$ cat config.mk
export PLATFORM = ihp-sg13g2
export DESIGN_NAME = alsu_arbiter_flat
export DESIGN_NICKNAME = d
export VERILOG_FILES = /design/src/rtl/alsu_arbiter_if.sv /design/src/rtl/alsu_arbiter.sv /design/src/flat_wrapper.sv
export SDC_FILE = /design/constraint.sdc
export NUM_CORES = 1
export LEC_CHECK = 0
export BUFFER_PORTS_ARGS = -buffer_cell sg13g2_buf_2
export CORE_MARGIN = 35
export CORE_UTILIZATION = 26
export DETAILED_ROUTE_END_ITERATION = 8
export GPL_TIMING_DRIVEN = 0
export HOLD_SLACK_MARGIN = 0.1
export PLACE_DENSITY_LB_ADDON = 0.2
export SYNTH_ARGS = -nofsm -noshare
export SYNTH_HDL_FRONTEND = slang
export SYNTH_SLANG_ARGS = --single-unit
export TNS_END_PERCENT = 50
$ cat constraint.sdc
create_clock -name clk -period 1.1 [get_ports clk]
set_input_delay 0.055 -clock clk [delete_from_list [all_inputs] [get_ports clk]]
set_output_delay 0.055 -clock clk [all_outputs]
set_load 0.005 [all_outputs]
$ cat src/rtl/alsu_arbiter_if.sv
`default_nettype none
//==============================================================================
// Module   : alsu_arbiter_if
// Brief    : Requester, result and ALSU-side signals of the ALSU arbiter.
// Revision : 1.0
//==============================================================================
interface alsu_arbiter_if;
  logic        req0;
  logic        req1;
  logic [15:0] cmd0;
  logic [15:0] cmd1;
  logic        gnt0;
  logic        gnt1;
  logic        done0;
  logic        done1;
  logic [5:0]  result;
  logic        err;
  logic [2:0]  alsu_A;
  logic [2:0]  alsu_B;
  logic [2:0]  alsu_opcode;
  logic        alsu_cin;
  logic        alsu_serial_in;
  logic        alsu_direction;
  logic        alsu_red_op_A;
  logic        alsu_red_op_B;
  logic        alsu_bypass_A;
  logic        alsu_bypass_B;
  logic [5:0]  alsu_out;

  // Arbiter side
  modport slave (
    input  req0, req1, cmd0, cmd1, alsu_out,
    output gnt0, gnt1, done0, done1, result, err,
    output alsu_A, alsu_B, alsu_opcode, alsu_cin, alsu_serial_in, alsu_direction,
    output alsu_red_op_A, alsu_red_op_B, alsu_bypass_A, alsu_bypass_B
  );

  // Requesters plus ALSU side
  modport master (
    output req0, req1, cmd0, cmd1, alsu_out,
    input  gnt0, gnt1, done0, done1, result, err,
    input  alsu_A, alsu_B, alsu_opcode, alsu_cin, alsu_serial_in, alsu_direction,
    input  alsu_red_op_A, alsu_red_op_B, alsu_bypass_A, alsu_bypass_B
  );
endinterface
`default_nettype wire

$ cat src/rtl/alsu_arbiter.sv
`default_nettype none
//==============================================================================
// Module   : alsu_arbiter
// Brief    : Two-requester round-robin front end for a pipelined ALSU, one
//            transaction in flight. Macro ALSU_ARB_PRECHECK_EN rejects invalid
//            commands at grant instead of forwarding them to the ALSU.
// Revision : 1.0
//==============================================================================
module alsu_arbiter #(
  parameter int LAT     = 2,   // ALSU latency in edges, must be >= 2
  parameter int HOLDOFF = 16   // blocked cycles after an invalid command, >= 1
) (
  input wire            clk,
  input wire            rst,
  alsu_arbiter_if.slave bus
);

  localparam int c_CNT_MAX = (LAT > HOLDOFF) ? LAT : HOLDOFF;
  localparam int c_CW      = (c_CNT_MAX < 2) ? 1 : $clog2(c_CNT_MAX);
  localparam logic [c_CW-1:0] c_WAIT_LAST = c_CW'(LAT - 2);
  localparam logic [c_CW-1:0] c_HOLD_LAST = c_CW'(HOLDOFF - 1);

  typedef enum logic [2:0] {
    S_IDLE    = 3'd0,
    S_ISSUE   = 3'd1,
    S_WAIT    = 3'd2,
    S_CAPTURE = 3'd3,
    S_HOLD    = 3'd4
  } state_t;

  typedef struct packed {
    logic [2:0] a;
    logic [2:0] b;
    logic [2:0] opcode;
    logic       cin;
    logic       serial_in;
    logic       direction;
    logic       red_op_a;
    logic       red_op_b;
    logic       bypass_a;
    logic       bypass_b;
  } cmd_t;

  // Opcodes 110/111 are illegal; reduction is only defined for AND/XOR.
  function automatic logic cmd_invalid(input cmd_t c);
    logic opc_bad;
    logic red_bad;
    opc_bad = (c.opcode[2:1] == 2'b11);
    red_bad = (c.red_op_a | c.red_op_b) & (c.opcode[2:1] != 2'b00);
    return opc_bad | red_bad;
  endfunction

  state_t          state_q,    state_d;
  logic [c_CW-1:0] cnt_q,      cnt_d;
  logic            owner_q,    owner_d;
  logic            last_q,     last_d;
  logic            inv_q,      inv_d;
  logic            gnt0_q,     gnt0_d;
  logic            gnt1_q,     gnt1_d;
  logic            done0_q,    done0_d;
  logic            done1_q,    done1_d;
  logic [5:0]      result_q,   result_d;
  logic            err_q,      err_d;
  cmd_t            alsu_cmd_q, alsu_cmd_d;

  logic            w_any_req;
  logic            w_winner;
  cmd_t            w_win_cmd;
  logic            w_win_inv;

  // Round robin: a lone request wins, contention goes to the one not granted last.
  always_comb begin
    w_any_req = bus.req0 | bus.req1;
    if (bus.req0 && bus.req1) begin
      w_winner = ~last_q;
    end else begin
      w_winner = bus.req1 & ~bus.req0;
    end
    w_win_cmd = w_winner ? cmd_t'(bus.cmd1) : cmd_t'(bus.cmd0);
    w_win_inv = cmd_invalid(w_win_cmd);
  end

  always_comb begin
    state_d    = state_q;
    cnt_d      = cnt_q;
    owner_d    = owner_q;
    last_d     = last_q;
    inv_d      = inv_q;
    gnt0_d     = 1'b0;
    gnt1_d     = 1'b0;
    done0_d    = 1'b0;
    done1_d    = 1'b0;
    result_d   = result_q;
    err_d      = err_q;
    alsu_cmd_d = alsu_cmd_q;

    case (state_q)
      S_IDLE: begin
        alsu_cmd_d = '0;
        if (w_any_req) begin
          owner_d = w_winner;
          last_d  = w_winner;
          inv_d   = w_win_inv;
          gnt0_d  = ~w_winner;
          gnt1_d  = w_winner;
          cnt_d   = '0;
          state_d = S_ISSUE;
`ifdef ALSU_ARB_PRECHECK_EN
          alsu_cmd_d = w_win_inv ? cmd_t'('0) : w_win_cmd;
`else
          alsu_cmd_d = w_win_cmd;
`endif
        end
      end

      S_ISSUE: begin
        cnt_d   = '0;
        state_d = S_WAIT;
`ifdef ALSU_ARB_PRECHECK_EN
        // Rejected command never reached the ALSU: report it straight away.
        if (inv_q) begin
          done0_d    = ~owner_q;
          done1_d    = owner_q;
          err_d      = 1'b1;
          alsu_cmd_d = '0;
          state_d    = S_IDLE;
        end
`endif
      end

      S_WAIT: begin
        if (cnt_q == c_WAIT_LAST) begin
          state_d = S_CAPTURE;
        end else begin
          cnt_d = cnt_q + 1'b1;
        end
      end

      S_CAPTURE: begin
        if (inv_q) begin
          cnt_d   = '0;
          state_d = S_HOLD;
        end else begin
          result_d   = bus.alsu_out;
          err_d      = 1'b0;
          done0_d    = ~owner_q;
          done1_d    = owner_q;
          alsu_cmd_d = '0;
          state_d    = S_IDLE;
        end
      end

      // ALSU is blinking its LED; keep the command on the bus and stay blocked.
      S_HOLD: begin
        if (cnt_q == c_HOLD_LAST) begin
          err_d      = 1'b1;
          done0_d    = ~owner_q;
          done1_d    = owner_q;
          alsu_cmd_d = '0;
          state_d    = S_IDLE;
        end else begin
          cnt_d = cnt_q + 1'b1;
        end
      end

      default: begin
        alsu_cmd_d = '0;
        state_d    = S_IDLE;
      end
    endcase
  end

  always_ff @(posedge clk or posedge rst) begin
    if (rst) begin
      state_q    <= S_IDLE;
      cnt_q      <= '0;
      owner_q    <= 1'b0;
      last_q     <= 1'b1;   // so requester 0 wins the first contention
      inv_q      <= 1'b0;
      gnt0_q     <= 1'b0;
      gnt1_q     <= 1'b0;
      done0_q    <= 1'b0;
      done1_q    <= 1'b0;
      result_q   <= '0;
      err_q      <= 1'b0;
      alsu_cmd_q <= '0;
    end else begin
      state_q    <= state_d;
      cnt_q      <= cnt_d;
      owner_q    <= owner_d;
      last_q     <= last_d;
      inv_q      <= inv_d;
      gnt0_q     <= gnt0_d;
      gnt1_q     <= gnt1_d;
      done0_q    <= done0_d;
      done1_q    <= done1_d;
      result_q   <= result_d;
      err_q      <= err_d;
      alsu_cmd_q <= alsu_cmd_d;
    end
  end

  assign bus.gnt0           = gnt0_q;
  assign bus.gnt1           = gnt1_q;
  assign bus.done0          = done0_q;
  assign bus.done1          = done1_q;
  assign bus.result         = result_q;
  assign bus.err            = err_q;
  assign bus.alsu_A         = alsu_cmd_q.a;
  assign bus.alsu_B         = alsu_cmd_q.b;
  assign bus.alsu_opcode    = alsu_cmd_q.opcode;
  assign bus.alsu_cin       = alsu_cmd_q.cin;
  assign bus.alsu_serial_in = alsu_cmd_q.serial_in;
  assign bus.alsu_direction = alsu_cmd_q.direction;
  assign bus.alsu_red_op_A  = alsu_cmd_q.red_op_a;
  assign bus.alsu_red_op_B  = alsu_cmd_q.red_op_b;
  assign bus.alsu_bypass_A  = alsu_cmd_q.bypass_a;
  assign bus.alsu_bypass_B  = alsu_cmd_q.bypass_b;

endmodule
`default_nettype wire
$ cat src/flat_wrapper.sv
// flat-port wrapper written by rule: the top's interface ports become plain ports
module alsu_arbiter_flat 
#(
  parameter int LAT     = 2,                                         
  parameter int HOLDOFF = 16                                                   
)
  (clk, rst, bus_req0, bus_req1, bus_cmd0, bus_cmd1, bus_alsu_out, bus_gnt0, bus_gnt1, bus_done0, bus_done1, bus_result, bus_err, bus_alsu_A, bus_alsu_B, bus_alsu_opcode, bus_alsu_cin, bus_alsu_serial_in, bus_alsu_direction, bus_alsu_red_op_A, bus_alsu_red_op_B, bus_alsu_bypass_A, bus_alsu_bypass_B);
  alsu_arbiter_if bus_i ();
  input wire clk;
  input wire rst;
  input wire logic [$bits(bus_i.req0)-1:0] bus_req0;
  input wire logic [$bits(bus_i.req1)-1:0] bus_req1;
  input wire logic [$bits(bus_i.cmd0)-1:0] bus_cmd0;
  input wire logic [$bits(bus_i.cmd1)-1:0] bus_cmd1;
  input wire logic [$bits(bus_i.alsu_out)-1:0] bus_alsu_out;
  output wire logic [$bits(bus_i.gnt0)-1:0] bus_gnt0;
  output wire logic [$bits(bus_i.gnt1)-1:0] bus_gnt1;
  output wire logic [$bits(bus_i.done0)-1:0] bus_done0;
  output wire logic [$bits(bus_i.done1)-1:0] bus_done1;
  output wire logic [$bits(bus_i.result)-1:0] bus_result;
  output wire logic [$bits(bus_i.err)-1:0] bus_err;
  output wire logic [$bits(bus_i.alsu_A)-1:0] bus_alsu_A;
  output wire logic [$bits(bus_i.alsu_B)-1:0] bus_alsu_B;
  output wire logic [$bits(bus_i.alsu_opcode)-1:0] bus_alsu_opcode;
  output wire logic [$bits(bus_i.alsu_cin)-1:0] bus_alsu_cin;
  output wire logic [$bits(bus_i.alsu_serial_in)-1:0] bus_alsu_serial_in;
  output wire logic [$bits(bus_i.alsu_direction)-1:0] bus_alsu_direction;
  output wire logic [$bits(bus_i.alsu_red_op_A)-1:0] bus_alsu_red_op_A;
  output wire logic [$bits(bus_i.alsu_red_op_B)-1:0] bus_alsu_red_op_B;
  output wire logic [$bits(bus_i.alsu_bypass_A)-1:0] bus_alsu_bypass_A;
  output wire logic [$bits(bus_i.alsu_bypass_B)-1:0] bus_alsu_bypass_B;
  assign bus_i.req0 = bus_req0;
  assign bus_i.req1 = bus_req1;
  assign bus_i.cmd0 = bus_cmd0;
  assign bus_i.cmd1 = bus_cmd1;
  assign bus_i.alsu_out = bus_alsu_out;
  assign bus_gnt0 = bus_i.gnt0;
  assign bus_gnt1 = bus_i.gnt1;
  assign bus_done0 = bus_i.done0;
  assign bus_done1 = bus_i.done1;
  assign bus_result = bus_i.result;
  assign bus_err = bus_i.err;
  assign bus_alsu_A = bus_i.alsu_A;
  assign bus_alsu_B = bus_i.alsu_B;
  assign bus_alsu_opcode = bus_i.alsu_opcode;
  assign bus_alsu_cin = bus_i.alsu_cin;
  assign bus_alsu_serial_in = bus_i.alsu_serial_in;
  assign bus_alsu_direction = bus_i.alsu_direction;
  assign bus_alsu_red_op_A = bus_i.alsu_red_op_A;
  assign bus_alsu_red_op_B = bus_i.alsu_red_op_B;
  assign bus_alsu_bypass_A = bus_i.alsu_bypass_A;
  assign bus_alsu_bypass_B = bus_i.alsu_bypass_B;
  alsu_arbiter #(.LAT(LAT), .HOLDOFF(HOLDOFF)) u_core (.clk(clk), .rst(rst), .bus(bus_i));
endmodule
Yosys cells after proc, flatten, opt, wreduce, memory -nomap -nowiden
Index checks and enable logic that the tools add are counted.

Register bits after elaboration: 37. Bits in latches: 0. Bits in writable memories: 0. ROM bits: 0. Word-level logic and storage cells: 88. Memories kept: 0.

Add/subtract/negate cells: 1. Multipliers: 0. Divide/modulo/power cells: 0. $lt $le $gt $ge: 0. Equality and inequality tests: 13. Shift-type cells: 0. Mux-type cells: 29. Bitwise operators: 11. Reduce and logical (&&, ||, !) cells: 13.

Operators with widths (count): 2-to-1 mux 16 bit (4); one-hot mux 16 bit (4 select lines) (1); one-hot mux 4 bit (5 select lines) (1); 2-to-1 mux 4 bit (4); one-hot mux 3 bit (5 select lines) (1); 2-to-1 mux 3 bit (4); 2-to-1 mux 1 bit (11); AND reduction 3 bit (3); != test 2 x 1 -> 1 bit (second input constant) (4); == test 3 x 2 -> 1 bit (second input constant) (2); != test 2 bit (second input constant) (3); inverter 1 bit (6); one-hot mux 1 bit (2 select lines) (3); AND reduction 5 bit (1); nonzero test 5 bit (1); adder 4 x 1 -> 4 bit (second input constant) (1); == test 4 bit (second input constant) (1); logical NOT 4 bit (1); AND reduction 2 bit (2); nonzero test 2 bit (2); == test 3 x 1 -> 1 bit (second input constant) (1); == test 3 bit (second input constant) (1); logical NOT 3 bit (1); bitwise OR 1 bit (3); 4 further kinds (5).

Depth between registers and ports, before layout
Gate-level depths: netlist of run 1.

Word-level depth: 7. Mapped depth: 8.

Worst setup path before layout of run 1
OpenSTA, ideal clock, no wires.

Path kind: register to register. Start point: register u_core.state_q[0]. End point: register u_core.cnt_q[0]. Library setup time: 123 ps. Arrival: 1008 ps. Data required time: 977 ps. Path slack: -31 ps. Stages on the path, launching flop included: 6. Cell sequence: dfrbpq_1 buf_16 mux2_1 or2_1 a221oi_1 mux2_2.

Word-level cells in the longest chain between the ends: 3.

Ends and longest elaborated chain: from (decl) (line alsu_arbiter.sv:53) `state_t state_q, state_d;`; from (signal assigned) (line alsu_arbiter.sv:188) `state_q <= state_d;`; == test 3 x 1 -> 1 bit, or another cell as far along (line alsu_arbiter.sv:97) `case (state_q)`; nonzero test 5 bit (no source line), or another cell as far along; AND reduction 5 bit (no source line); to (signal assigned) (line alsu_arbiter.sv:189) `cnt_q <= cnt_d;`; to (decl) (line alsu_arbiter.sv:54) `logic [c_CW-1:0] cnt_q, cnt_d;`.

Parallel ways exist; a longest one is shown, timed or not. A chain may end at the register's enable or synchronous reset.

Final worst setup path of run 1
Start point: register u_core.state_q[2]. End point: register u_core.cnt_q[0].

The elaborated chain is that of the path after synthesis.

==> results of run 1 <==
-- metal layers --
layer | share of wire [%] | track usage [%] | vias up
Metal5 | 0 | 0 | -
Metal4 | 0.37 | 0 | 0
Metal3 | 44 | 5.98 | 8
Metal2 | 56 | 8.76 | 695
Metal1 | - | - | 899
-- cells in the final DEF, fill, tap and decap left out, types with 5 or more instances in the layout --
cell type	Yosys	routed
sg13g2_buf_2	4	72
sg13g2_buf_1	2	28
sg13g2_buf_4	0	12
sg13g2_inv_1	9	12
sg13g2_o21ai_1	10	10
sg13g2_nand2_1	29	25
sg13g2_a21oi_1	6	5
sg13g2_nor2_1	6	5
sg13g2_dlygate4sd3_1	0	30
sg13g2_buf_16	2	6
sg13g2_dfrbpq_1	37	33
sg13g2_mux2_1	11	11
sg13g2_buf_8	1	6
sg13g2_a22oi_1	16	16
-- registers in the layout (all words and copies together), names as in the netlist, 3 cells and up --
name                    count
u_core.bus.alsu_opcode      3
u_core.bus.result           6
u_core.bus.alsu_B           3
u_core.bus.alsu_A           3
u_core.cnt_q                4
u_core.state_q              3
-- synthesized netlist by cell type (2+ instances only) --
cell and count:
sg13g2_and2_1 3, sg13g2_mux2_1 11, sg13g2_nor3_1 4, sg13g2_buf_16 2, sg13g2_o21ai_1 10, sg13g2_a22oi_1 16
sg13g2_nor2_1 6, sg13g2_a21o_1 4, sg13g2_dfrbpq_1 37, sg13g2_or2_1 2, sg13g2_nor2_2 2, sg13g2_nand2b_1 4
sg13g2_inv_1 9, sg13g2_nor4_1 2, sg13g2_buf_2 4, sg13g2_buf_1 2, sg13g2_nand2_1 29, sg13g2_nor2b_1 3
sg13g2_a21oi_1 6
-- cells by family after synthesis --
| group | synth area share [%] |
|---|---|
| xor gates and xnor gates | 0.910 |
| buffers and inverters | 6.71 |
| DFF | 56.8 |
| and+or+nand+nor | 16.6 |
| muxes | 6.88 |
| AOI/OAI and AO/OA | 12.0 |
-- through the flow --
step           worst slack, ns  setup TNS (ns)
2_1_floorplan          0.00395               0
3_3_place_gp            -0.179           -7.69
3_5_place_dp            -0.404           -6.86
4_1_cts                -0.0707          -0.496
5_1_grt                 -0.122          -0.403
6_report               -0.0692          -0.154
-- power by group through the flow --
| stage | registers, W | logic (W) | clock network, W |
|---|---|---|---|
| floorplan | 0.00272 | 0.00107 | 0 |
| global placement | 0.00274 | 0.00167 | 0 |
| detailed placement | 0.00275 | 0.00174 | 0 |
| CTS | 0.00273 | 0.00214 | 0.000694 |
| global route | 0.00277 | 0.00274 | 0.000753 |
| finish | 0.00273 | 0.00252 | 0.000670 |
-- path summary, 6_finish.rpt --
| check | to | depth (start not counted) |
|---|---|---|
| max in group asynchronous | u_core.bus.result[1] | 4 |
| setup reg to reg | u_core.cnt_q[0] | 7 |
| min in group asynchronous | u_core.last_q | 3 |
| setup / recovery | u_core.cnt_q[0] | 7 |
| hold / removal | u_core.bus.alsu_opcode[2] | 4 |
| hold reg to reg | u_core.bus.done0 | 1 |
-- final cells by class --
type                       count  area share (%)
multi-input combinational    112            23.7
inverter                       9           0.978
clock inverter                 3           0.326
clock buffer                  13            3.19
buffer                         8            3.99
sequential                    37            36.3
timing repair buffer         133            31.4
-- worst max-delay path, stage by stage, from the launching register on --
cell	delay, ns
sg13g2_dfrbpq_2	0.20
sg13g2_buf_16	0.08
sg13g2_buf_16	0.07
sg13g2_nand2b_2	0.12
sg13g2_or2_1	0.12
sg13g2_a221oi_1	0.17
sg13g2_buf_2	0.12
sg13g2_mux2_2	0.17
-- what timing repair did --
action,CTS,global route
endpoints found under the hold margin,18,0
setup buffers,15,8
endpoints found under the setup margin,31,21
pin swaps,6,14
hold buffers,30,0
resized for setup,25,20
==> impl_results.html, run 1 <==
<table>
<tr><th>Metric</th><th>Value</th></tr>
<tr><th colspan="2">Outcome</th></tr>
<tr><td>Outcome</td><td>finished with violations</td></tr>
<tr><td>Failing checks</td><td>negative setup slack</td></tr>
<tr><th colspan="2">STA</th></tr>
<tr><td>Worst Slack Setup Final</td><td>-0.0692 ns</td></tr>
<tr><td>Hold Fails Final Rpt</td><td>0</td></tr>
<tr><td>Rel. slew slack</td><td>90.0%</td></tr>
<tr><td>Max frequency</td><td>855 MHz</td></tr>
<tr><td>Max-fanout violation count</td><td>0</td></tr>
<tr><td>Setup repair after global routing missed its margin</td><td>yes</td></tr>
<tr><td>Slew at the pin closest to its max-slew limit</td><td>0.251 ns</td></tr>
<tr><td>Final worst hold slack</td><td>0.117 ns</td></tr>
<tr><td>Number of pins with negative max-slew slack in the final report</td><td>0</td></tr>
<tr><td>Portion of the clock cycle consumed by the worst path in the final layout</td><td>106%</td></tr>
<tr><td>Worst Skew</td><td>0.00521 ns</td></tr>
<tr><td>Post-layout min period</td><td>1.17 ns</td></tr>
<tr><td>Final Setup Violations</td><td>4</td></tr>
<tr><th colspan="2">Detailed routing</th></tr>
<tr><td>Mean number of vias per cell</td><td>5.09</td></tr>
<tr><td>Router iterations before antenna repair</td><td>4</td></tr>
<tr><td>Via count</td><td>1602</td></tr>
<tr><td>DRC marker count from the first detailed-route iteration</td><td>76</td></tr>
<tr><td>Total Metal4 wirelength after detailed routing</td><td>33 um</td></tr>
<tr><td>Number of routed nets with antenna violations</td><td>0</td></tr>
<tr><td>WL Metal2</td><td>4910 um</td></tr>
<tr><td>Metal3 WL</td><td>3890 um</td></tr>
<tr><td>Aggregate routed wire length</td><td>8840 um</td></tr>
<tr><td>Average routed wire per standard cell</td><td>28.1 um</td></tr>
<tr><td>Post-route DRC violation count</td><td>0</td></tr>
<tr><th colspan="2">Clock tree</th></tr>
<tr><td>Clock tree from TritonCTS</td><td>done</td></tr>
<tr><td>Number of sinks on the clock net</td><td>37</td></tr>
<tr><td>Cts bufs inserted</td><td>9</td></tr>
<tr><td>Register clock-pin slew on the reported worst setup and hold paths</td><td>0.04 ns</td></tr>
<tr><td>H-tree depth</td><td>3</td></tr>
<tr><td>Buffer type at the clock tree root</td><td>sg13g2_buf_4</td></tr>
<tr><td>Largest buffer count on any clock path</td><td>2</td></tr>
<tr><td>Clock network latency to the later pin of the worst-skew pair</td><td>0.23 ns</td></tr>
<tr><th colspan="2">Logic synthesis</th></tr>
<tr><td>Yosys warning total</td><td>1</td></tr>
<tr><td>Cell variety after synth</td><td>30</td></tr>
<tr><td>Count of mapped cells out of synthesis</td><td>167</td></tr>
<tr><td>Area share of the largest cell type after synthesis</td><td>56.8%</td></tr>
<tr><td>Library cell with the largest summed area after synthesis</td><td>sg13g2_dfrbpq_1</td></tr>
<tr><td>Leading post-synthesis cells by cell area</td><td>sg13g2_dfrbpq_1 (57%), sg13g2_nand2_1 (6.6%), sg13g2_mux2_1 (6.3%)</td></tr>
<tr><td>Synth Cell Area</td><td>3190 um^2</td></tr>
<tr><td>Synthesis-stage register bit count</td><td>37</td></tr>
<tr><td>Sequential area share after synthesis</td><td>56.8%</td></tr>
<tr><td>Post-synthesis net count</td><td>209</td></tr>
<tr><td>Most instantiated flip-flop cell in the synthesis netlist</td><td>sg13g2_dfrbpq_1</td></tr>
<tr><td>Mean instance size in the synthesized netlist</td><td>19.1 um^2</td></tr>
<tr><th colspan="2">GRT</th></tr>
<tr><td>Total congestion overflow</td><td>0</td></tr>
<tr><td>All-Layer GR Usage</td><td>3.62%</td></tr>
<tr><td>Number of antenna violations at the first check in global routing</td><td>0</td></tr>
<tr><td>Wire length of the first global-routing pass</td><td>12800 um</td></tr>
<tr><td>Largest net degree at the start of global routing</td><td>9</td></tr>
<tr><td>Vias in the first global route</td><td>1744</td></tr>
<tr><th colspan="2">Layout</th></tr>
<tr><td>Total inserted antenna cells</td><td>0</td></tr>
<tr><td>Count of filler cells inserted in the layout</td><td>725</td></tr>
<tr><td>Net count reported at finish</td><td>352</td></tr>
<tr><td>Final cell count without fillers</td><td>315</td></tr>
<tr><td>Area used by sequential logic in the layout</td><td>1820 um^2</td></tr>
<tr><td>Ratio of cells with drive above 1 in the final layout</td><td>35.6%</td></tr>
<tr><td>Combined area of the multi-input logic cells</td><td>1190 um^2</td></tr>
<tr><td>Final standard cell area without fillers</td><td>5010 um^2</td></tr>
<tr><td>Synth-to-layout area growth</td><td>57.0%</td></tr>
<tr><td>Final core utilization</td><td>42.9%</td></tr>
<tr><th colspan="2">Place</th></tr>
<tr><td>Total cell area at the placement stage</td><td>3900 um^2</td></tr>
<tr><td>Routability congestion estimate from global placement</td><td>0.562</td></tr>
<tr><td>Dpl cells</td><td>248</td></tr>
<tr><td>IO buf count</td><td>68</td></tr>
<tr><td>DPL Wire Length</td><td>6650 um</td></tr>
<tr><th colspan="2">Worst setup path</th></tr>
<tr><td>Kind of end point of the critical path</td><td>flip-flop</td></tr>
<tr><td>Required time reported for the critical path endpoint</td><td>1.21 ns</td></tr>
<tr><td>Kind of launch point of the worst setup path</td><td>flip-flop</td></tr>
<tr><td>Critical path class</td><td>reg2reg</td></tr>
<tr><td>Startpoint of the worst-slack reg-to-reg timing path</td><td>u_core.state_q[2]</td></tr>
<tr><td>R2R setup slack</td><td>-0.07 ns</td></tr>
<tr><td>Crit. Startpoint</td><td>u_core.state_q[2]</td></tr>
<tr><td>Maximum fanout count along the critical path</td><td>8</td></tr>
<tr><td>WP data arrival</td><td>1.28 ns</td></tr>
<tr><th colspan="2">Power and ir drop</th></tr>
<tr><td>Share of total power in the clock network</td><td>11.3%</td></tr>
<tr><td>Cell Pwr Density</td><td>1180 nW/um^2</td></tr>
<tr><td>Internal portion of total power</td><td>0.00444 W</td></tr>
<tr><td>Part of the total power dissipated in combinational logic</td><td>42.6%</td></tr>
<tr><td>Switching Share</td><td>25.1%</td></tr>
<tr><td>VDD IR-drop max</td><td>0.00734 V</td></tr>
<tr><td>Sequential share of power</td><td>46.1%</td></tr>
<tr><td>Total power of the final layout</td><td>0.00593 W</td></tr>
<tr><td>Switching pwr</td><td>0.00149 W</td></tr>
<tr><td>Lkg Pwr</td><td>456 nW</td></tr>
<tr><th colspan="2">Floorplanning</th></tr>
<tr><td>Inserted tap cell count</td><td>0</td></tr>
<tr><td>Initial cell density of the core</td><td>27.3%</td></tr>
<tr><td>Die height</td><td>181 um</td></tr>
<tr><td>Die Footprint</td><td>32700 um^2</td></tr>
<tr><td>Placeable core region</td><td>11700 um^2</td></tr>
<tr><td>Horizontal die dimension</td><td>181 um</td></tr>
<tr><td>Number of rows in the core area</td><td>28</td></tr>
<tr><td>I/O pin cnt</td><td>69</td></tr>
<tr><th colspan="2">Worst hold path</th></tr>
<tr><td>Type of the most critical hold path</td><td>in2reg</td></tr>
<tr><td>Startpoint of the most critical hold path</td><td>bus_cmd0[9]</td></tr>
<tr><th colspan="2">Flow run</th></tr>
<tr><td>Max cap viols</td><td>0</td></tr>
</table>
Power figures use the tool's default switching activity.
==> inputs of run 2 (changes only) <==
--- a/config.mk
+++ b/config.mk
@@ -5,6 +5,7 @@
 export SDC_FILE = /design/constraint.sdc
 export NUM_CORES = 1
 export LEC_CHECK = 0
+export ABC_AREA = 1
 export BUFFER_PORTS_ARGS = -buffer_cell sg13g2_buf_2
 export CORE_MARGIN = 35
 export CORE_UTILIZATION = 26
==> run 2 against run 1 <==
  * The flow now finishes without violations
  * Combinational power down 20%
  * Sequential share of layout area grew 2.7 points
  * First-iteration DRC count decreased by 36%
  * Routed wire length is 1.9% lower
  * Largest cell class unchanged
  * Global-route usage decreased by 0.061 points
  * Sequential power is 3% higher
  * Register-to-register slack gained 0.12 ns
  * Clock skew is 0.0023 ns higher
  * Design area fell by 6.9%
  * Via count is 1.2% higher
  * Core utilization down 2.8 points
  * Flip-flop and latch count stayed put
==> impl_results.html, run 2 <==
<table>
<tr><th>Metric</th><th>Value</th></tr>
<tr><th colspan="2">Outcome</th></tr>
<tr><td>Outcome</td><td>completed</td></tr>
<tr><th colspan="2">Logic synthesis</th></tr>
<tr><td>Mean instance size in the synthesized netlist</td><td>16.7 um^2</td></tr>
<tr><td>Synthesis-stage register bit count</td><td>37</td></tr>
<tr><td>Most common cell in the netlist</td><td>sg13g2_nand2_1</td></tr>
<tr><td>Cell variety after synth</td><td>23</td></tr>
<tr><td>Yosys warning total</td><td>1</td></tr>
<tr><td>Post-synthesis net count</td><td>231</td></tr>
<tr><td>Cell types with the highest counts after synthesis</td><td>sg13g2_nand2_1 (52), sg13g2_dfrbpq_1 (37), sg13g2_inv_1 (17)</td></tr>
<tr><td>Library cell with the largest summed area after synthesis</td><td>sg13g2_dfrbpq_1</td></tr>
<tr><td>Most instantiated flip-flop cell in the synthesis netlist</td><td>sg13g2_dfrbpq_1</td></tr>
<tr><td>Area share of the largest cell type after synthesis</td><td>57.4%</td></tr>
<tr><td>Leading post-synthesis cells by cell area</td><td>sg13g2_dfrbpq_1 (57%), sg13g2_nand2_1 (12%), sg13g2_a22oi_1 (4.1%)</td></tr>
<tr><td>Count of mapped cells out of synthesis</td><td>189</td></tr>
<tr><td>Synth Cell Area</td><td>3160 um^2</td></tr>
<tr><td>Sequential area share after synthesis</td><td>57.4%</td></tr>
<tr><th colspan="2">Clock tree</th></tr>
<tr><td>Cts bufs inserted</td><td>9</td></tr>
<tr><td>Clock network latency to the later pin of the worst-skew pair</td><td>0.22 ns</td></tr>
<tr><td>Largest buffer count on any clock path</td><td>2</td></tr>
<tr><td>Clock tree from TritonCTS</td><td>done</td></tr>
<tr><td>Register clock-pin slew on the reported worst setup and hold paths</td><td>0.04 ns</td></tr>
<tr><td>H-tree depth</td><td>3</td></tr>
<tr><td>Number of sinks on the clock net</td><td>37</td></tr>
<tr><td>Buffer type at the clock tree root</td><td>sg13g2_buf_4</td></tr>
<tr><th colspan="2">Detailed routing</th></tr>
<tr><td>DRC marker count from the first detailed-route iteration</td><td>49</td></tr>
<tr><td>Average routed wire per standard cell</td><td>26.8 um</td></tr>
<tr><td>Post-route DRC violation count</td><td>0</td></tr>
<tr><td>Via count</td><td>1622</td></tr>
<tr><td>Number of routed nets with antenna violations</td><td>0</td></tr>
<tr><td>Mean number of vias per cell</td><td>5.01</td></tr>
<tr><td>Router iterations before antenna repair</td><td>4</td></tr>
<tr><td>Aggregate routed wire length</td><td>8680 um</td></tr>
<tr><th colspan="2">Worst setup path</th></tr>
<tr><td>Destination of the worst register-to-register timing path</td><td>u_core.bus.alsu_bypass_B</td></tr>
<tr><td>Instance count on the critical path</td><td>9</td></tr>
<tr><td>Required time reported for the critical path endpoint</td><td>1.21 ns</td></tr>
<tr><td>R2R setup slack</td><td>0.06 ns</td></tr>
<tr><td>WP data arrival</td><td>1.15 ns</td></tr>
<tr><td>Cell-by-cell listing of the critical path</td><td>nand4_1 -&gt; nand2_2 -&gt; nand2_2 -&gt; nor2_2 -&gt; inv_4 -&gt; buf_8 -&gt; buf_8 -&gt; nand2_1 -&gt; nand2_1</td></tr>
<tr><td>Crit. Startpoint</td><td>u_core.cnt_q[3]</td></tr>
<tr><td>Top cell family by delay on the critical path</td><td>simple AND/OR/NAND/NOR gates</td></tr>
<tr><td>WP buf/inv</td><td>3</td></tr>
<tr><td>CP max stage cell</td><td>sg13g2_dfrbpq_1</td></tr>
<tr><td>Slowest stage delay, CP</td><td>0.21 ns</td></tr>
<tr><td>Depth of the worst register-to-register path</td><td>9</td></tr>
<tr><td>Startpoint of the worst-slack reg-to-reg timing path</td><td>u_core.cnt_q[3]</td></tr>
<tr><td>Critical path class</td><td>reg2reg</td></tr>
<tr><td>Kind of launch point of the worst setup path</td><td>flip-flop</td></tr>
<tr><td>Maximum fanout count along the critical path</td><td>8</td></tr>
<tr><td>Kind of end point of the critical path</td><td>flip-flop</td></tr>
<tr><th colspan="2">Power and ir drop</th></tr>
<tr><td>Switching pwr</td><td>0.00149 W</td></tr>
<tr><td>Cell Pwr Density</td><td>1170 nW/um^2</td></tr>
<tr><td>VDD IR-drop max</td><td>0.0102 V</td></tr>
<tr><td>Part of the total power dissipated in combinational logic</td><td>36.9%</td></tr>
<tr><td>Internal portion of total power</td><td>0.00396 W</td></tr>
<tr><td>Switching Share</td><td>27.4%</td></tr>
<tr><td>Sequential share of power</td><td>51.7%</td></tr>
<tr><td>Lkg Pwr</td><td>460 nW</td></tr>
<tr><td>Share of total power in the clock network</td><td>11.3%</td></tr>
<tr><th colspan="2">Place</th></tr>
<tr><td>IO buf count</td><td>68</td></tr>
<tr><td>DPL Wire Length</td><td>6590 um</td></tr>
<tr><td>Total cell area at the placement stage</td><td>3850 um^2</td></tr>
<tr><td>Dpl cells</td><td>267</td></tr>
<tr><td>Routability congestion estimate from global placement</td><td>0.504</td></tr>
<tr><th colspan="2">Floorplanning</th></tr>
<tr><td>Inserted tap cell count</td><td>0</td></tr>
<tr><td>Horizontal die dimension</td><td>180 um</td></tr>
<tr><td>Initial cell density of the core</td><td>27.1%</td></tr>
<tr><td>Placeable core region</td><td>11600 um^2</td></tr>
<tr><td>Die Footprint</td><td>32500 um^2</td></tr>
<tr><td>I/O pin cnt</td><td>69</td></tr>
<tr><td>Number of rows in the core area</td><td>28</td></tr>
<tr><td>Die height</td><td>180 um</td></tr>
<tr><th colspan="2">STA</th></tr>
<tr><td>Hold Fails Final Rpt</td><td>0</td></tr>
<tr><td>Slew at the pin closest to its max-slew limit</td><td>0.235 ns</td></tr>
<tr><td>Max-fanout violation count</td><td>0</td></tr>
<tr><td>Portion of the clock cycle consumed by the worst path in the final layout</td><td>95.0%</td></tr>
<tr><td>Final Setup Violations</td><td>0</td></tr>
<tr><td>Aggregate negative setup slack</td><td>0 ns</td></tr>
<tr><td>Worst Skew</td><td>0.00751 ns</td></tr>
<tr><td>Final worst hold slack</td><td>0.111 ns</td></tr>
<tr><td>Number of pins with negative max-slew slack in the final report</td><td>0</td></tr>
<tr><td>Rel. slew slack</td><td>90.6%</td></tr>
<tr><td>Max frequency</td><td>957 MHz</td></tr>
<tr><td>Post-layout min period</td><td>1.04 ns</td></tr>
<tr><th colspan="2">Layout</th></tr>
<tr><td>Total inserted antenna cells</td><td>0</td></tr>
<tr><td>Final standard cell area without fillers</td><td>4660 um^2</td></tr>
<tr><td>Commonest non-fill, non-tap cell in the layout</td><td>sg13g2_buf_2</td></tr>
<tr><td>Count of filler cells inserted in the layout</td><td>764</td></tr>
<tr><td>Number of flip-flops in the largest register</td><td>6</td></tr>
<tr><td>Most frequent cells in the layout</td><td>sg13g2_buf_2 (72), sg13g2_nand2_1 (52), sg13g2_dlygate4sd3_1 (32), sg13g2_dfrbpq_1 (32), sg13g2_inv_1 (20)</td></tr>
<tr><td>Net count reported at finish</td><td>365</td></tr>
<tr><td>Ratio of cells with drive above 1 in the final layout</td><td>33.6%</td></tr>
<tr><td>Final cell count without fillers</td><td>324</td></tr>
<tr><td>Synth-to-layout area growth</td><td>47.7%</td></tr>
<tr><td>Final core utilization</td><td>40.1%</td></tr>
<tr><th colspan="2">Flow run</th></tr>
<tr><td>Max cap viols</td><td>0</td></tr>
<tr><th colspan="2">GRT</th></tr>
<tr><td>Number of antenna violations at the first check in global routing</td><td>0</td></tr>
<tr><td>Wire length of the first global-routing pass</td><td>12500 um</td></tr>
<tr><td>Metal2 demand-to-capacity share in global routing</td><td>9.79%</td></tr>
<tr><td>Vias in the first global route</td><td>1679</td></tr>
<tr><td>Metal3 routing resource usage after global routing</td><td>4.94%</td></tr>
<tr><td>Total congestion overflow</td><td>0</td></tr>
<tr><td>Most Crowded Layer GR</td><td>Metal2</td></tr>
<tr><td>All-Layer GR Usage</td><td>3.55%</td></tr>
<tr><td>Metal4 Use GR</td><td>0%</td></tr>
<tr><td>Largest net degree at the start of global routing</td><td>9</td></tr>
<tr><th colspan="2">Worst hold path</th></tr>
<tr><td>Worst hold path depth</td><td>5</td></tr>
<tr><td>Startpoint of the most critical hold path</td><td>bus_cmd0[2]</td></tr>
<tr><td>Type of the most critical hold path</td><td>in2reg</td></tr>
<tr><td>Endpoint with the worst hold slack</td><td>u_core.bus.alsu_red_op_B</td></tr>
</table>
## run 2: cell types whose count changed after synthesis, sizes merged, moves of 3 or more
cell,delta
inv,+12
nand2,+29
nand3,+3
nor2,+13
nor4,-3
buf,-6
a22oi,-4
a21o,-3
mux2,-6
nand2b,-4
and2,-3
o21ai,-3
## run 2: cells by family (layout without fill, tap and decap cells)
logic type             Yosys count  count (layout)  synth area share, %
AND/OR/NAND/NOR                 98              98                 25.6
flip-flops                      37              37                 57.4
AO/OA/AOI/OAI                   24              24                 7.69
buffers and inverters           24             159                 5.86
multiplexers                     6               6                 3.45
## run 2: worst reg2reg max path: cells and delay by family (launching register included)
kind | cells | stage delay (ns)
buffers and inverters | 3 | 0.21
flip-flops | 1 | 0.21
AND/OR/NAND/NOR | 6 | 0.51
## run 2: stage by stage
stage	total power, W	worst slack [ns]
final	0.00545	0.0553
after global routing	0.00581	-0.0272
after CTS	0.00539	0.00735
after detailed placement	0.00463	-0.136
after global placement	0.00457	-0.175
after floorplan	0.00393	0.194
## run 2: routing by layer
metal / share of wire, % / wire length [um] / vias up
Metal5: 0 / 0 / -
Metal4: 0.74 / 64 / 0
Metal3: 38 / 3280 / 12
Metal2: 61 / 5330 / 698
Metal1: - / - / 912
## run 2: area by class of cell
| cell class | count | area, um^2 | share of cell area, % |
|---|---|---|---|
| Sequential cell | 37 | 1820 | 39.1 |
| Timing Repair Buffer | 123 | 1340 | 28.8 |
| Multi-Input combinational cell | 128 | 1170 | 25.0 |
| Clock buffer | 9 | 131 | 2.80 |
| Inverter | 21 | 129 | 2.76 |
| Buffer | 3 | 56.2 | 1.21 |
| Clock inverter | 3 | 16.3 | 0.350 |
## run 2: how the worst max path moves through the flow
stage / end / slack (ns)
floorplan: u_core.bus.alsu_A[0] / 0.19
global placement: u_core.bus.alsu_opcode[1] / -0.17
detailed placement: u_core.bus.alsu_bypass_A / -0.14
CTS: u_core.bus.alsu_bypass_A / 0.007
global route: u_core.bus.alsu_bypass_B / -0.03
finish: u_core.bus.alsu_bypass_B / 0.06
## run 2: power groups by stage
| stage | Clock (W) | Combinational, W | Sequential [W] |
|---|---|---|---|
| after global routing | 0.000700 | 0.00226 | 0.00285 |
| final | 0.000618 | 0.00201 | 0.00282 |
| after detailed placement | 0 | 0.00181 | 0.00282 |
| after floorplan | 0 | 0.00113 | 0.00280 |
| after global placement | 0 | 0.00175 | 0.00282 |
| after CTS | 0.000645 | 0.00194 | 0.00280 |
## run 2: what timing repair did
item,4_1_cts,5_1_grt
endpoints found under the setup margin,10,13
hold endpoints to repair,20,0
pin swaps,5,6
resized for setup,4,10
setup buffers,4,9
gates cloned,0,0
hold buffers,32,0
==> inputs of run 3 (changes only) <==
--- a/config.mk
+++ b/config.mk
@@ -8,7 +8,7 @@
 export ABC_AREA = 1
 export BUFFER_PORTS_ARGS = -buffer_cell sg13g2_buf_2
 export CORE_MARGIN = 35
-export CORE_UTILIZATION = 26
+export CORE_UTILIZATION = 45
 export DETAILED_ROUTE_END_ITERATION = 8
 export GPL_TIMING_DRIVEN = 0
 export HOLD_SLACK_MARGIN = 0.1
==> run 3 against run 2 <==
  * Core utilization rose by 30 points
  * Fmax rose by 2.5%
  * Die area fell by 27%
  * Sequential share of layout area fell by 0.091 points
  * Cell count fell by 0.31%
  * Non-clock buffer count fell by 1
  * Register-to-register slack improved by 0.03 ns
  * Setup slack improved by 0.025 ns
  * First-iteration DRC count rose by 65%
  * Critical path depth fell by 1
  * Highest routed layer unchanged
==> impl_results.html, run 3 (synthesis results as in run 2) <==
<table>
<tr><th>Metric</th><th>Value</th></tr>
<tr><th colspan="2">Outcome</th></tr>
<tr><td>Outcome</td><td>completed</td></tr>
<tr><th colspan="2">Layout</th></tr>
<tr><td>Commonest non-fill, non-tap cell in the layout</td><td>sg13g2_buf_2</td></tr>
<tr><td>Ratio of cells with drive above 1 in the final layout</td><td>33.7%</td></tr>
<tr><td>Final core utilization</td><td>70.5%</td></tr>
<tr><td>Final cell count without fillers</td><td>323</td></tr>
<tr><td>Number of flip-flops in the largest register</td><td>6</td></tr>
<tr><td>Net count reported at finish</td><td>364</td></tr>
<tr><td>Count of filler cells inserted in the layout</td><td>310</td></tr>
<tr><td>Most frequent cells in the layout</td><td>sg13g2_buf_2 (72), sg13g2_nand2_1 (52), sg13g2_dlygate4sd3_1 (33)</td></tr>
<tr><td>Synth-to-layout area growth</td><td>48.0%</td></tr>
<tr><td>Total inserted antenna cells</td><td>0</td></tr>
<tr><th colspan="2">Detailed routing</th></tr>
<tr><td>Average routed wire per standard cell</td><td>25.0 um</td></tr>
<tr><td>Router iterations before antenna repair</td><td>6</td></tr>
<tr><td>Number of routed nets with antenna violations</td><td>0</td></tr>
<tr><td>Aggregate routed wire length</td><td>8080 um</td></tr>
<tr><td>Post-route DRC violation count</td><td>0</td></tr>
<tr><td>Via count</td><td>1636</td></tr>
<tr><td>Mean number of vias per cell</td><td>5.07</td></tr>
<tr><td>DRC marker count from the first detailed-route iteration</td><td>81</td></tr>
<tr><th colspan="2">Clock tree</th></tr>
<tr><td>Number of sinks on the clock net</td><td>37</td></tr>
<tr><td>Largest buffer count on any clock path</td><td>2</td></tr>
<tr><td>Register clock-pin slew on the reported worst setup and hold paths</td><td>0.04 ns</td></tr>
<tr><td>Cts bufs inserted</td><td>9</td></tr>
<tr><td>Buffer type at the clock tree root</td><td>sg13g2_buf_4</td></tr>
<tr><td>H-tree depth</td><td>3</td></tr>
<tr><td>Clock network latency to the later pin of the worst-skew pair</td><td>0.21 ns</td></tr>
<tr><td>Clock tree from TritonCTS</td><td>done</td></tr>
<tr><th colspan="2">Worst setup path</th></tr>
<tr><td>WP buf/inv</td><td>3</td></tr>
<tr><td>CP max stage cell</td><td>sg13g2_dlygate4sd3_1</td></tr>
<tr><td>Critical path class</td><td>in2reg</td></tr>
<tr><td>WP data arrival</td><td>1.11 ns</td></tr>
<tr><td>Required time reported for the critical path endpoint</td><td>1.19 ns</td></tr>
<tr><td>Maximum fanout count along the critical path</td><td>4</td></tr>
<tr><td>Kind of end point of the critical path</td><td>flip-flop</td></tr>
<tr><td>Cell-by-cell listing of the critical path</td><td>dlygate4sd3_1 -&gt; buf_2 -&gt; nor2_1 -&gt; nand3_1 -&gt; nand3_1 -&gt; buf_2 -&gt; nor3_1 -&gt; nor2_1</td></tr>
<tr><td>Slowest stage delay, CP</td><td>0.36 ns</td></tr>
<tr><td>Kind of launch point of the worst setup path</td><td>input pin</td></tr>
<tr><td>Top cell family by delay on the critical path</td><td>buffers and inverters</td></tr>
<tr><th colspan="2">Floorplanning</th></tr>
<tr><td>Number of rows in the core area</td><td>21</td></tr>
<tr><td>Placeable core region</td><td>6630 um^2</td></tr>
<tr><td>Initial cell density of the core</td><td>47.6%</td></tr>
<tr><td>Die height</td><td>154 um</td></tr>
<tr><td>Horizontal die dimension</td><td>154 um</td></tr>
<tr><td>I/O pin cnt</td><td>69</td></tr>
<tr><td>Die Footprint</td><td>23600 um^2</td></tr>
<tr><td>Inserted tap cell count</td><td>0</td></tr>
<tr><th colspan="2">STA</th></tr>
<tr><td>Post-layout min period</td><td>1.02 ns</td></tr>
<tr><td>Hold Fails Final Rpt</td><td>0</td></tr>
<tr><td>Max frequency</td><td>981 MHz</td></tr>
<tr><td>Portion of the clock cycle consumed by the worst path in the final layout</td><td>92.7%</td></tr>
<tr><td>Final Setup Violations</td><td>0</td></tr>
<tr><td>Rel. slew slack</td><td>90.9%</td></tr>
<tr><td>Worst Skew</td><td>0.00428 ns</td></tr>
<tr><td>Max-fanout violation count</td><td>0</td></tr>
<tr><td>Setup repair after global routing missed its margin</td><td>no</td></tr>
<tr><td>Slew at the pin closest to its max-slew limit</td><td>0.227 ns</td></tr>
<tr><td>Number of pins with negative max-slew slack in the final report</td><td>0</td></tr>
<tr><th colspan="2">GRT</th></tr>
<tr><td>Wire length of the first global-routing pass</td><td>11500 um</td></tr>
<tr><td>Number of antenna violations at the first check in global routing</td><td>0</td></tr>
<tr><td>Largest net degree at the start of global routing</td><td>9</td></tr>
<tr><td>All-Layer GR Usage</td><td>4.48%</td></tr>
<tr><td>Vias in the first global route</td><td>1688</td></tr>
<tr><td>Total congestion overflow</td><td>0</td></tr>
<tr><th colspan="2">Place</th></tr>
<tr><td>Routability congestion estimate from global placement</td><td>0.529</td></tr>
<tr><td>IO buf count</td><td>68</td></tr>
<tr><td>DPL Wire Length</td><td>6080 um</td></tr>
<tr><td>Dpl cells</td><td>267</td></tr>
<tr><th colspan="2">Power and ir drop</th></tr>
<tr><td>Cell Pwr Density</td><td>1160 nW/um^2</td></tr>
<tr><td>Lkg Pwr</td><td>161 nW</td></tr>
<tr><td>VDD IR-drop max</td><td>0.0159 V</td></tr>
<tr><th colspan="2">Flow run</th></tr>
<tr><td>Max cap viols</td><td>0</td></tr>
<tr><th colspan="2">Worst hold path</th></tr>
<tr><td>Type of the most critical hold path</td><td>in2reg</td></tr>
</table>
-- run 3: changes by cell type in the layout (fill, tap and decap cells not counted), sizes merged --
| cell | delta |
|---|---|
| buf | -2 |
| dlygate4sd3 | +1 |
-- run 3: area by class of cell --
type	instances	area (um^2)	share of cell area (%)
plain buffers	3	56.2	1.20
clock buffers	9	131	2.80
clock inverters	3	16.3	0.349
inverters	21	129	2.76
multi-input cells	128	1170	25.0
flip-flops and latches	37	1820	39.0
repair buffers	122	1350	29.0
-- run 3: report_power, final --
group          switching, W  internal (W)  total, W
logic              0.000972       0.00103   0.00200
registers          0.000189       0.00262   0.00281
clock network      0.000289      0.000307  0.000596
-- run 3: worst paths after layout --
check                                   from  slack (ns)  cells after the start                         to
max                                 bus_req1        0.08                      8            u_core.cnt_q[2]
max in group asynchronous                rst        0.58                      4              u_core.last_q
min in group asynchronous                rst        0.22                      3  u_core.bus.alsu_opcode[0]
min                              bus_cmd0[2]        0.11                      5   u_core.bus.alsu_red_op_B
min reg2reg                   u_core.owner_q        0.27                      1           u_core.bus.done0
max reg2reg                u_core.state_q[0]        0.09                     11  u_core.bus.alsu_opcode[0]
-- run 3: timing repair --
item / CTS / global route
endpoints found under the hold margin: 20 / 0
pin swaps: 3 / 7
hold buffers: 33 / 0
setup endpoints to repair: 10 / 14
gates resized for setup: 2 / 11
setup buffers: 3 / 8
-- run 3: metrics by stage --
stage               total power [W]  setup TNS (ns)  hold slack [ns]  cell area, um^2  worst slack, ns
detailed placement          0.00459          -0.745            0.253             3850          -0.0889
CTS                         0.00529               0            0.100             4560         0.000509
global route                0.00574               0            0.106             4670          0.00913
global placement            0.00452           -3.52            0.251             3770          -0.0985
floorplan                   0.00393               0            0.186             3160            0.194
finish                      0.00541               0            0.112             4670           0.0804
-- run 3: tightest hold or removal path: cells and delay by family --
family | cells | cell delay [ns]
buffers and inverters | 1 | 0.06
AOI/OAI and AO/OA | 2 | 0.10
and+or+nand+nor | 2 | 0.09
-- run 3: layer usage --
metal	wire [um]	GRT usage, %	vias up
Metal3	3630	7.39	23
Metal5	0	0	-
Metal1	-	-	910
Metal4	120	0	0
Metal2	4330	10.9	703
